<file path="config.mk">
export PLATFORM = asap7
export DESIGN_NAME = msi_snoopy_controller
export DESIGN_NICKNAME = d
export VERILOG_FILES = /design/src/rtl/msi_snoopy_controller.sv
export SDC_FILE = /design/constraint.sdc
export NUM_CORES = 1
export LEC_CHECK = 0
export ABC_AREA = 1
export BUFFER_PORTS_ARGS = -buffer_cell BUFx2_ASAP7_75t_R
export CORE_MARGIN = 1
export CORE_UTILIZATION = 30
export CORNER = BC
export DETAILED_ROUTE_END_ITERATION = 10
export GPL_TIMING_DRIVEN = 1
export PLACE_DENSITY = 0.52
export SLEW_MARGIN = 40
export SYNTH_ARGS = -nofsm -noshare
export SYNTH_HDL_FRONTEND = slang
export SYNTH_SLANG_ARGS = --single-unit
export TNS_END_PERCENT = 20
</file>
<file path="constraint.sdc">
# times in ps, capacitances in fF
create_clock -name clock -period 270 [get_ports clock]
set_input_delay 40.5 -clock clock [delete_from_list [all_inputs] [get_ports clock]]
set_output_delay 40.5 -clock clock [all_outputs]
set_load 0.5 [all_outputs]
</file>
<file path="src/rtl/msi_snoopy_controller.sv">
// Bus-side MSI snoop responder for one private cache: looks up the snooped line,
// flushes Modified data word by word, downgrades or invalidates it, then acknowledges.
module msi_snoopy_controller #(
    parameter int         TAG_WIDTH         = 8,
    parameter int         INDEX_WIDTH       = 4,
    parameter int         OFFSET_WIDTH      = 2,
    parameter int         SET_ASSOCIATIVITY = 2,
    parameter int         DATA_WIDTH        = 16,
    parameter logic [1:0] INVALID_STATE     = 2'b00,
    parameter logic [1:0] SHARED_STATE      = 2'b01,
    parameter logic [1:0] MODIFIED_STATE    = 2'b10
) (
    input  logic                                        clock,
    input  logic                                        reset,
    // busRequest is valid and held until busAcknowledge; the bus drops it the cycle after.
    input  logic                                        busRequest,
    input  logic [1:0]                                  busCommand,
    input  logic [TAG_WIDTH+INDEX_WIDTH+OFFSET_WIDTH-1:0] busAddress,
    output logic                                        busAcknowledge,
    output logic                                        busShared,
    output logic                                        busFlush,
    output logic                                        busDataValid,
    output logic [DATA_WIDTH-1:0]                       busDataOut,
    input  logic                                        busDataReady,
    output logic [INDEX_WIDTH-1:0]                      snoopyIndex,
    output logic [OFFSET_WIDTH-1:0]                     snoopyOffset,
    output logic [TAG_WIDTH-1:0]                        snoopyTagIn,
    output logic [1:0]                                  snoopyStateIn,
    output logic                                        snoopyWriteState,
    input  logic                                        snoopyHit,
    input  logic [1:0]                                  snoopyStateOut,
    input  logic [DATA_WIDTH-1:0]                       snoopyDataOut,
    output logic                                        invalidateEnable,
    output logic [4:0]                                  debugState
);

    localparam int ADDR_WIDTH = TAG_WIDTH + INDEX_WIDTH + OFFSET_WIDTH;

    localparam logic [1:0] BUS_READ           = 2'd0;
    localparam logic [1:0] BUS_READ_EXCLUSIVE = 2'd1;
    localparam logic [1:0] BUS_INVALIDATE     = 2'd2;
    localparam logic [1:0] BUS_NONE           = 2'd3;

    typedef enum logic [2:0] {
        IDLE    = 3'd0,
        LOOKUP  = 3'd1,
        FLUSH   = 3'd2,
        UPDATE  = 3'd3,
        RESPOND = 3'd4
    } snoopState_t;

    if (SET_ASSOCIATIVITY < 1) begin : gBadAssociativity
        $error("SET_ASSOCIATIVITY must be at least 1");
    end

    snoopState_t              state;
    logic [ADDR_WIDTH-1:0]    addressReg;
    logic [1:0]               commandReg;
    logic                     hitReg;
    logic [1:0]               stateReg;
    logic [OFFSET_WIDTH-1:0]  offsetCount;

    logic       lookupHit;
    logic [1:0] nextLineState;

    // A tag match on an Invalid line is a miss for coherence purposes.
    assign lookupHit     = snoopyHit && (snoopyStateOut != INVALID_STATE);
    assign nextLineState = (commandReg == BUS_READ) ? SHARED_STATE : INVALID_STATE;

    always_ff @(posedge clock or negedge reset) begin
        if (!reset) begin
            state       <= IDLE;
            addressReg  <= '0;
            commandReg  <= BUS_READ;
            hitReg      <= 1'b0;
            stateReg    <= INVALID_STATE;
            offsetCount <= '0;
        end else begin
            case (state)
                IDLE: begin
                    if (busRequest) begin
                        addressReg <= busAddress;
                        commandReg <= busCommand;
                        state      <= LOOKUP;
                    end
                end
                LOOKUP: begin
                    hitReg   <= lookupHit;
                    stateReg <= snoopyStateOut;
                    if (commandReg == BUS_NONE || !lookupHit) begin
                        state <= RESPOND;
                    end else if (snoopyStateOut == MODIFIED_STATE) begin
                        offsetCount <= '0;
                        state       <= FLUSH;
                    end else begin
                        state <= UPDATE;
                    end
                end
                FLUSH: begin
                    // Word and counter hold while the bus stalls; the last word wraps the counter.
                    if (busDataReady) begin
                        offsetCount <= offsetCount + 1'b1;
                        if (offsetCount == '1) begin
                            state <= UPDATE;
                        end
                    end
                end
                UPDATE:  state <= RESPOND;
                RESPOND: state <= IDLE;
                default: state <= IDLE;
            endcase
        end
    end

    assign snoopyIndex      = addressReg[OFFSET_WIDTH +: INDEX_WIDTH];
    assign snoopyTagIn      = addressReg[OFFSET_WIDTH+INDEX_WIDTH +: TAG_WIDTH];
    assign snoopyOffset     = (state == FLUSH) ? offsetCount : addressReg[OFFSET_WIDTH-1:0];

    assign busFlush         = (state == FLUSH);
    assign busDataValid     = (state == FLUSH);
    assign busDataOut       = (state == FLUSH) ? snoopyDataOut : '0;

    assign snoopyWriteState = (state == UPDATE);
    assign snoopyStateIn    = (state == UPDATE) ? nextLineState : INVALID_STATE;
    assign invalidateEnable = (state == UPDATE) && (nextLineState == INVALID_STATE);

    assign busAcknowledge   = (state == RESPOND);
    assign busShared        = (state == RESPOND) && hitReg;

    assign debugState       = {stateReg, state};

    // Both remaining commands invalidate; named here so the encodings stay documented together.
    logic unusedCommands;
    assign unusedCommands = (commandReg == BUS_READ_EXCLUSIVE) || (commandReg == BUS_INVALIDATE);

endmodule

</file>
## Word-level counts from Yosys, hierarchy flattened

Index checks and enable logic that the tools add are counted.
W data, S select, Z words.

- Register bits: 24
- Output and inout bits: 43
- Logic and storage cells: 46
- Bits of input ports: 39

- Reductions and logical operators: 13
- Multiplexer cells: 14
- Add/sub/neg operators: 1
- Equal/unequal tests: 12

Operators with widths:

| kind | count |
|---|---|
| $mux W16 | 1 |
| $mux W3 | 4 |
| $pmux W3 S4 | 1 |
| $mux W2 | 4 |
| $eq A2 B2 Y1 const B | 3 |
| $eq A3 B2 Y1 const B | 2 |
| $ne A2 B2 Y1 const B | 3 |
| $logic_not A2 Y1 | 2 |
| $ne A2 B1 Y1 const B | 2 |
| $pmux W2 S2 | 1 |
| $reduce_and A4 Y1 | 1 |
| $reduce_bool A2 Y1 | 2 |
| $eq A3 B1 Y1 const B | 1 |
| $eq A3 B3 Y1 const B | 1 |
| $logic_and A1 B1 Y1 | 3 |
| $logic_not A3 Y1 | 1 |
| $mux W1 | 3 |
| $reduce_and A3 Y1 | 1 |
| $add A2 B1 Y2 const B | 1 |
| $reduce_and A2 Y1 | 1 |
| $logic_not A1 Y1 | 1 |
| $logic_or A1 B1 Y1 | 1 |

## Logic depth before layout (Yosys ltp)

Gate-level depths: netlist of the first run.

- Word-level depth: 6
- Gate-level depth with buffers: 7
- Mapped depth without buffers: 7

## Worst setup path after synthesis of the first run

OpenSTA, ideal clock, no wires.

- Kind: reg2out
- Start: register state[0]
- End: output port snoopyOffset[1]
- Data arrival time: 130.0 ps
- Stages on the path, launching flop included: 7
- Slack: 99.5 ps
- Cell sequence: DFFASRHQNx1 > BUFx4f > NAND2x1 > NOR2x1 > BUFx2 > NOR2x1 > AO21x1

- Cells in the longest elaborated chain, start to end: 2

RTL lines:

| element | RTL line | RTL |
|---|---|---|
| start, declared | 56 | `snoopState_t state;` |
| start signal, assigned | 72 | `state <= IDLE;` |
| start signal, assigned | 84 | `state <= LOOKUP;` |
| start signal, assigned | 91 | `state <= RESPOND;` |
| $eq A3 B2 Y1 | 117 | `assign snoopyOffset = (state == FLUSH) ? offsetCount : addressReg[OFFSET_WIDTH-1:0];` |
| $mux W2 | 117 |  |
| end, declared | 26 | `output logic [OFFSET_WIDTH-1:0] snoopyOffset,` |

No other way between the ends.

## Worst setup path in the final report of the first run

- Start: register state[1]
- End: output port busDataOut[0]

- Cells in the longest elaborated chain, start to end: 2

RTL lines:

| element | RTL line | RTL |
|---|---|---|
| $eq A3 B2 Y1 | 121 | `assign busDataOut = (state == FLUSH) ? snoopyDataOut : '0;` |
| $mux W16 | 121 |  |
| end, declared | 23 | `output logic [DATA_WIDTH-1:0] busDataOut,` |

No other way between the ends.

==> results of run 1 <==
-- Yosys cell counts (4+ instances only) --
| master | count | area, um2 |
|---|---|---|
| AO21x2 | 8 | 0.816 |
| AO21x1 | 13 | 1.14 |
| BUFx2 | 18 | 1.31 |
| INVx1 | 25 | 1.09 |
| OAI21x1 | 4 | 0.467 |
| AOI21x1 | 4 | 0.467 |
| NAND2x1 | 13 | 1.14 |
| NOR2x1 | 10 | 0.875 |
| AND2x2 | 18 | 1.57 |
| DFFASRHQNx1 | 24 | 9.10 |
| NAND3x1 | 4 | 0.642 |
| AND3x1 | 17 | 1.49 |
-- worst paths after layout --
| kind | start | endpoint | slack (ps) |
|---|---|---|---|
| worst min register to register | addressReg[12]$_DFFE_PN0P_ | addressReg[12]$_DFFE_PN0P_ | 49 |
| worst max-delay path | state[1]$_DFFE_PN0P_ | busDataOut[0] | 12 |
| max in group asynchronous | reset | state[1]$_DFFE_PN0P_ | 242 |
| worst max register to register | state[1]$_DFFE_PN0P_ | addressReg[5]$_DFFE_PN0P_ | 66 |
| min in group clock | busAddress[1] | addressReg[1]$_DFFE_PN0P_ | 14 |
| worst min-delay path | reset | addressReg[7]$_DFFE_PN0P_ | 8 |
-- worst register-to-register path: cells and delay by family (launching register included) --
family	cells	stage delay (ps)
DFF	1	71
AOI/OAI and AO/OA	1	28
and+or+nand+nor	3	94
-- per-stage QoR --
stage / instance area (um2) / utilization / std cells
3_3_place_gp: 29.1 / 0.408 / 321
4_1_cts: 29.4 / 0.412 / 325
5_1_grt: 29.4 / 0.412 / 325
2_1_floorplan: 23.3 / - / 200
6_report: 29.4 / 0.412 / 325
3_5_place_dp: 29.1 / 0.408 / 321
-- flip-flops by register name, indices dropped and copies added (netlist names) --
name,count
addressReg,14
state,3
commandReg,2
offsetCount,2
stateReg,2
hitReg,1
-- area by class of cell --
| class | instances | area share |
|---|---|---|
| inverters | 28 | 0.0446 |
| multi-input cells | 100 | 0.333 |
| clock buffers | 3 | 0.00744 |
| well taps | 62 | 0.0615 |
| repair buffers | 82 | 0.204 |
| clock inverters | 1 | 0.00248 |
| tie cells | 25 | 0.0372 |
| flip-flops and latches | 24 | 0.309 |
-- logic make-up after synthesis --
| kind of cell | after synthesis | synth area share |
|---|---|---|
| simple gates | 68 | 0.297 |
| buf+inv | 51 | 0.147 |
| other cells | 2 | 0.00393 |
| compound gates | 32 | 0.144 |
| flops | 24 | 0.409 |
-- per-layer routing --
metal  track usage  up-vias  share of wire  routed length [um]
M7               0        -              0                   0
M6               0        0              0                   0
M5          0.0155        0          0.047                  22
M4          0.0341       32           0.15                  68
M3          0.0907      108           0.42                 196
M2           0.108      835           0.38                 178
M1               -      678              -                   -
-- power groups by stage --
stage | clock, W | sequential, W | combinational (W)
floorplan | 0 | 0.000248 | 0.000408
global placement | 0 | 0.000259 | 0.000471
detailed placement | 0 | 0.000260 | 0.000471
CTS | 0.0000630 | 0.000256 | 0.000472
global route | 0.0000657 | 0.000259 | 0.000493
finish | 0.0000618 | 0.000255 | 0.000466
==> impl_metrics.csv, run 1 <==
group,metric,value,unit
status,status,"completed",
critical_path,critPathTopFamily,"simple AND/OR/NAND/NOR gates",
floorplan,fp.dieH,10.6,um
cells_and_area,layout_commonest_cell,"BUFx2",
run,max_cap_violations,0,
place,port-buffer-count,80,
cells_and_area,antennaDiodeCount,0,
clocking,h-tree-depth,1,
timing,hold_viol,0,
timing,slew_viol_final,0,
power_and_ir_drop,internal_power,0.000460,W
clocking,cts.clk_slew.worst_paths,33,ps
logic_synthesis,ys_warn_count,1,
timing,fin_ws,11.8,ps
place,gp_routability_congestion,0.533,
timing,layout_min_cycle_time,258,ps
logic_synthesis,seq_area_frac_synth,0.409,
global_routing,grt_pass1_wl,735,um
power_and_ir_drop,p_sw,0.000322,W
floorplan,io_pins,82,
routing,wire_per_inst,1.43,um
place,preCtsSetupSlack,56.4,ps
clocking,cts_buffers,3,
cells_and_area,fillers,416,
power_and_ir_drop,seqPwrFrac,0.326,
floorplan,start_util,0.312,
timing,worst_slew_pin_slew,103,ps
power_and_ir_drop,ir_drop,4.67,mV
logic_synthesis,yosysUniqueCellTypes,24,
critical_path,required,230,ps
clocking,cts_tree,"done",
logic_synthesis,ys_ff_latch,24,
logic_synthesis,ys.flop_type,"DFFASRHQNx1",
logic_synthesis,synth.avg_cell_area,0.126,um2
critical_path,crit_path_top_delay_cell,"DFFASRHQNx1",
worst_hold_path,hold_path_class,"primary input to async pin",
timing,skew,3.16,ps
logic_synthesis,synth-async-reset-ratio,1.00,
clocking,cts_sinks,24,
clocking,post_cts_resized,0,
critical_path,crit_arrival,218,ps
floorplan,core,71.4,um2
routing,viasPerCell,5.09,
critical_path,end_kind,"output pin",
critical_path,critical_path_buf_inv_count,1,
cells_and_area,drive_gt1_frac,0.468,
timing,grt_setup_unrepaired,"false",
global_routing,grt_pass1_vias,1682,
global_routing,grt_start_max_net_pins,25,
critical_path,crit_path_start_kind,"flop",
power_and_ir_drop,power_density,26600,nW/um2
power_and_ir_drop,swShare,0.412,
global_routing,grt_overflow,0,
critical_path,crit_chain,"NOR2x1, AND2x2, BUFx2",
critical_path,critical_path_class,"flop to output pin",
routing,wirelength,464,um
timing,setup_violations,0,
clocking,cts_setup_buffers,0,
critical_path,ff2ff_path_depth,4,
cells_and_area,mostFrequentLayoutCells,"BUFx2, INVx1, DFFASRHQNx1, TIEHIx1, AND2x2",
floorplan,die_area,113,um2
routing,num_vias,1653,
timing,fin_crit_sh,0.956,
power_and_ir_drop,clockPowerShare,0.079,
power_and_ir_drop,comb_power_share,0.595,
global_routing,gr-usage-all-layers,0.0503,
place,dp.final_hpwl,369,um
clocking,cts_hold_buf,0,
clocking,clock_latency,37,ps
power_and_ir_drop,p_total,0.000782,W
power_and_ir_drop,p_leak,14.6,nW
critical_path,crit_fanout,22,
timing,fmax,3870,MHz
routing,drt_pass1_iterations,2,
timing,hold_slack,7.72,ps
critical_path,critPathMaxStageDelay,71,ps
clocking,cts-root-buf,"BUFx2",
routing,drc_errors,0,
logic_synthesis,synth_cells,177,
floorplan,rows,31,
routing,drtIter0Drc,31,
logic_synthesis,syn-cell-area,22.2,um2
cells_and_area,regArea,9.10,um2
routing,antenna_left,0,
cells_and_area,nNetsFinal,303,
critical_path,critical_path_depth,3,
cells_and_area,area_growth,32.2,%
timing,slew_headroom,0.678,
clocking,clockBufferDepth,2,
timing,final.setup.tns,0,ps
cells_and_area,multi_input_area,9.80,um2
floorplan,die_w,10.6,um
(Power assumes the default switching activity.)
==> run 2, diff against run 1 <==
==> constraint.sdc (replaced) <==
# times in ps, capacitances in fF
create_clock -name clock -period 335 [get_ports clock]
set_input_delay 50.25 -clock clock [delete_from_list [all_inputs] [get_ports clock]]
set_output_delay 50.25 -clock clock [all_outputs]
set_load 0.5 [all_outputs]
==> impl_metrics.csv, run 2 (synthesized netlist as in run 1, its figures left out) <==
group,metric,value,unit
critical_path,critPathMaxStageDelay,70,ps
run,max_cap_violations,0,
timing,grt_setup_unrepaired,"false",
clocking,cts.clk_slew.worst_paths,31,ps
timing,worst_slew_pin_slew,103,ps
cells_and_area,nNetsFinal,301,
floorplan,die_w,10.6,um
power_and_ir_drop,ir_drop,3.24,mV
floorplan,core,71.4,um2
routing,num_vias,1667,
cells_and_area,mostFrequentLayoutCells,"BUFx2, INVx1, DFFASRHQNx1, TIEHIx1, AND2x2",
place,dp.final_hpwl,366,um
cells_and_area,largest_register_ffs,14,
clocking,post_cts_resized,0,
global_routing,grt_overflow,0,
global_routing,grt_pass1_vias,1683,
routing,viasPerCell,5.16,
timing,fmax,3550,MHz
cells_and_area,final_cell_area,29.3,um2
cells_and_area,regMostFlops,"addressReg",
power_and_ir_drop,comb_power_share,0.563,
floorplan,die_area,113,um2
cells_and_area,area_growth,31.8,%
place,gp_routability_congestion,0.513,
routing,wirelength,462,um
clocking,clock_latency,36,ps
critical_path,rr_endpoint,"offsetCount[1]$_DFFE_PN0P_",
clocking,cts-root-buf,"BUFx2",
cells_and_area,drive_gt1_frac,0.464,
clocking,h-tree-depth,1,
clocking,clockBufferDepth,2,
cells_and_area,regArea,9.10,um2
power_and_ir_drop,swShare,0.402,
clocking,cts_setup_buffers,0,
critical_path,critical_path_class,"flop to output pin",
power_and_ir_drop,clockPowerShare,0.094,
place,place_area,28.9,um2
worst_hold_path,hold_path_class,"primary input to async pin",
critical_path,regToRegSetupSlack,121,ps
critical_path,ff2ff_path_depth,6,
power_and_ir_drop,power_density,21500,nW/um2
timing,slew_viol_final,0,
critical_path,crit_arrival,231,ps
routing,antenna_left,0,
timing,setup_violations,0,
timing,slew_headroom,0.679,
routing,drc_errors,0,
timing,final.setup.tns,0,ps
routing,drt_pass1_iterations,2,
floorplan,fp.dieH,10.6,um
clocking,cts_sinks,24,
floorplan,io_pins,82,
routing,drtIter0Drc,26,
floorplan,start_util,0.312,
clocking,cts_tree,"done",
cells_and_area,multi_input_area,9.80,um2
power_and_ir_drop,internal_power,0.000378,W
clocking,cts_buffers,3,
cells_and_area,fillers,423,
timing,layout_min_cycle_time,281,ps
timing,fin_crit_sh,0.840,
floorplan,rows,31,
critical_path,crit_path_top_delay_cell,"DFFASRHQNx1",
timing,hold_viol,0,
power_and_ir_drop,p_leak,14.5,nW
critical_path,r2r-start,"state[2]$_DFFE_PN0P_",
global_routing,grt_start_max_net_pins,25,
power_and_ir_drop,p_sw,0.000254,W
place,port-buffer-count,80,
cells_and_area,reg_top3,"addressReg: 14 flops, state: 3 flops",
critical_path,crit_fanout,22,
timing,hold_slack,20.9,ps
timing,skew,2.63,ps
cells_and_area,layout_commonest_cell,"BUFx2",
global_routing,grt_pass1_wl,739,um
cells_and_area,antennaDiodeCount,0,
cells_and_area,final_util,0.411,
routing,wire_per_inst,1.43,um
critical_path,crit_chain,"NAND2x1, NOR2x1, AND2x2, BUFx2",
critical_path,required,285,ps
critical_path,end_kind,"output pin",
global_routing,gr-usage-all-layers,0.0509,
status,status,"completed",
critical_path,crit_path_start_kind,"flop",
power_and_ir_drop,seqPwrFrac,0.343,
clocking,cts_hold_buf,0,
-- run 2: cell count changes in the layout (fill, tap and decap cells not counted) --
cell,delta
INVx3,-1
BUFx8,+1
BUFx3,-2
-- run 2: critical path, delay by kind of cell, from the launching register on --
family / cells / cell delay [ps]
and+or+nand+nor: 3 / 107
DFF: 1 / 70
buffers and inverters: 1 / 13
-- run 2: layout make-up --
class | instances | area share
tie cells | 25 | 0.0373
flip-flops and latches | 24 | 0.310
repair buffers | 80 | 0.199
multi-input cells | 100 | 0.334
inverters | 28 | 0.0447
well taps | 62 | 0.0616
clock buffers | 4 | 0.0134
-- run 2: power groups by stage --
| stage | Sequential, W | Clock, W | Combinational, W |
|---|---|---|---|
| floorplan | 0.000200 | 0 | 0.000329 |
| CTS | 0.000217 | 0.0000605 | 0.000363 |
| global route | 0.000220 | 0.0000635 | 0.000379 |
| detailed placement | 0.000220 | 0 | 0.000362 |
| finish | 0.000217 | 0.0000592 | 0.000356 |
| global placement | 0.000220 | 0 | 0.000361 |
-- run 2: worst max path at each step --
stage / start / cells past startpoint / to / slack, ps
floorplan: state[0]$_DFFE_PN0P_ / 6 / snoopyOffset[1] / 155
global placement: state[2]$_DFFE_PN0P_ / 4 / busDataOut[11] / 99
detailed placement: state[2]$_DFFE_PN0P_ / 4 / busDataOut[11] / 97
CTS: state[2]$_DFFE_PN0P_ / 4 / busDataOut[11] / 52
global route: state[2]$_DFFE_PN0P_ / 4 / busDataOut[1] / 44
finish: state[2]$_DFFE_PN0P_ / 4 / busDataOut[1] / 54
-- run 2: per-layer routing --
metal,track usage,part of all wire,vias up,wire (um)
M7,0,0,-,0
M6,0,0,0,0
M5,0.0196,0.050,0,23
M4,0.0287,0.14,35,66
M3,0.0929,0.41,111,191
M2,0.110,0.39,847,180
M1,-,-,674,-
-- run 2: per-stage QoR --
step / std cells / setup WS [ps] / power (W)
6_report: 323 / 53.7 / 0.000632
5_1_grt: 323 / 43.6 / 0.000663
4_1_cts: 323 / 52.5 / 0.000641
3_5_place_dp: 319 / 97.4 / 0.000582
3_3_place_gp: 319 / 98.8 / 0.000581
2_1_floorplan: 200 / 155 / 0.000529
==> run 3, diff against run 2 <==
==> constraint.sdc (replaced) <==
# times in ps, capacitances in fF
create_clock -name clock -period 290 [get_ports clock]
set_input_delay 43.5 -clock clock [delete_from_list [all_inputs] [get_ports clock]]
set_output_delay 43.5 -clock clock [all_outputs]
set_load 0.5 [all_outputs]
==> impl_metrics.csv, run 3 (synthesized netlist as in run 1, its figures left out) <==
group,metric,value,unit
timing,setup_violations,0,
cells_and_area,regMostFlops,"addressReg",
worst_hold_path,hold_path_class,"primary input to async pin",
critical_path,cp-startpoint,"state[2]$_DFFE_PN0P_",
routing,drc_errors,0,
critical_path,r2r-start,"state[2]$_DFFE_PN0P_",
cells_and_area,final_util,0.411,
clocking,cts.clk_slew.worst_paths,31,ps
timing,fmax,3630,MHz
global_routing,gr-usage-all-layers,0.0499,
timing,grt_setup_unrepaired,"false",
power_and_ir_drop,ir_drop,4.88,mV
timing,fin_crit_sh,0.949,
power_and_ir_drop,p_leak,14.5,nW
global_routing,grt_pass1_vias,1609,
routing,antenna_left,0,
floorplan,start_util,0.312,
timing,worst_slew_pin_slew,101,ps
cells_and_area,drive_gt1_frac,0.464,
clocking,post_cts_resized,0,
clocking,cts_setup_buffers,0,
critical_path,end_kind,"output pin",
clocking,cts-root-buf,"BUFx2",
routing,drt_pass1_iterations,2,
global_routing,grt_pass1_wl,718,um
cells_and_area,fillers,402,
global_routing,grt_overflow,0,
timing,layout_min_cycle_time,275,ps
timing,hold_viol,0,
cells_and_area,antennaDiodeCount,0,
floorplan,core,71.4,um2
cells_and_area,largest_register_ffs,14,
critical_path,ff2ff_path_depth,6,
timing,skew,3.43,ps
routing,num_vias,1652,
clocking,clock_latency,37,ps
routing,wire_per_inst,1.41,um
status,status,"completed",
floorplan,fp.dieH,10.6,um
place,port-buffer-count,80,
critical_path,required,247,ps
cells_and_area,area_growth,31.8,%
cells_and_area,mostFrequentLayoutCells,"BUFx2, INVx1, DFFASRHQNx1, TIEHIx1, AND2x2",
timing,slew_headroom,0.683,
timing,final.setup.tns,0,ps
clocking,cts_tree,"done",
critical_path,endpoint,"busDataOut[0]",
clocking,clockBufferDepth,2,
power_and_ir_drop,p_total,0.000730,W
critical_path,crit_fanout,22,
clocking,cts_sinks,24,
floorplan,io_pins,82,
timing,slew_viol_final,0,
floorplan,die_area,113,um2
routing,wirelength,457,um
clocking,cts_hold_buf,0,
critical_path,rr_endpoint,"offsetCount[1]$_DFFE_PN0P_",
run,max_cap_violations,0,
global_routing,grt_start_max_net_pins,25,
place,gp_routability_congestion,0.523,
cells_and_area,reg_top3,"addressReg: 14 flops, state: 3 flops",
floorplan,die_w,10.6,um
power_and_ir_drop,power_density,24900,nW/um2
critical_path,regToRegSetupSlack,73,ps
clocking,cts_buffers,3,
critical_path,critical_path_class,"flop to output pin",
cells_and_area,nNetsFinal,301,
cells_and_area,layout_commonest_cell,"BUFx2",
routing,viasPerCell,5.11,
critical_path,crit_arrival,232,ps
routing,drtIter0Drc,23,
critical_path,crit_path_start_kind,"flop",
place,dp.final_hpwl,361,um
clocking,h-tree-depth,1,
floorplan,rows,31,
[run 3: final cells by class]
| type | count | area [um2] | area share |
|---|---|---|---|
| multi-input combinational | 100 | 9.80 | 0.334 |
| sequential | 24 | 9.10 | 0.310 |
| timing repair buffer | 80 | 5.83 | 0.199 |
| tap | 62 | 1.81 | 0.0616 |
| inverter | 28 | 1.31 | 0.0447 |
| tie | 25 | 1.09 | 0.0373 |
| clock buffer | 4 | 0.394 | 0.0134 |
[run 3: critical path, stage by stage (launching register included)]
cell,delay (ps)
DFFASRHQNx1,70
NAND2x1,27
NOR2x1,46
AND2x2,33
BUFx2,13
[run 3: where the power goes]
part / switching, W / internal, W / total [W]
Combinational: 0.000208 / 0.000203 / 0.000411
Sequential: 0.0000467 / 0.000203 / 0.000250
Clock: 0.0000393 / 0.0000297 / 0.0000690
Total: 0.000294 / 0.000436 / 0.000730
[run 3: per-stage QoR]
stage	area [um2]	setup WS [ps]	instances	hold slack, ps
2_1_floorplan	23.3	116	200	26.6
3_3_place_gp	28.9	60.9	319	48.1
3_5_place_dp	28.9	58.6	319	47.7
4_1_cts	29.3	13.1	323	14.2
5_1_grt	29.3	4.30	323	14.1
6_report	29.3	14.9	323	12.9
[run 3: how the worst min path moves through the flow]
stage	startpoint	endpoint	slack (ps)
2_1_floorplan	reset	addressReg[0]$_DFFE_PN0P_	27
3_3_place_gp	addressReg[12]$_DFFE_PN0P_	addressReg[12]$_DFFE_PN0P_	48
3_5_place_dp	addressReg[11]$_DFFE_PN0P_	addressReg[11]$_DFFE_PN0P_	48
4_1_cts	reset	addressReg[7]$_DFFE_PN0P_	14
5_1_grt	reset	addressReg[7]$_DFFE_PN0P_	14
6_report	reset	addressReg[7]$_DFFE_PN0P_	13
[run 3: routing by layer]
layer,vias to the layer above,global-route usage,wire length (um)
M2,834,0.107,182
M3,109,0.0882,182
M1,674,-,-
M5,0,0.0215,26
M4,35,0.0305,65
M7,-,0,0
M6,0,0,0
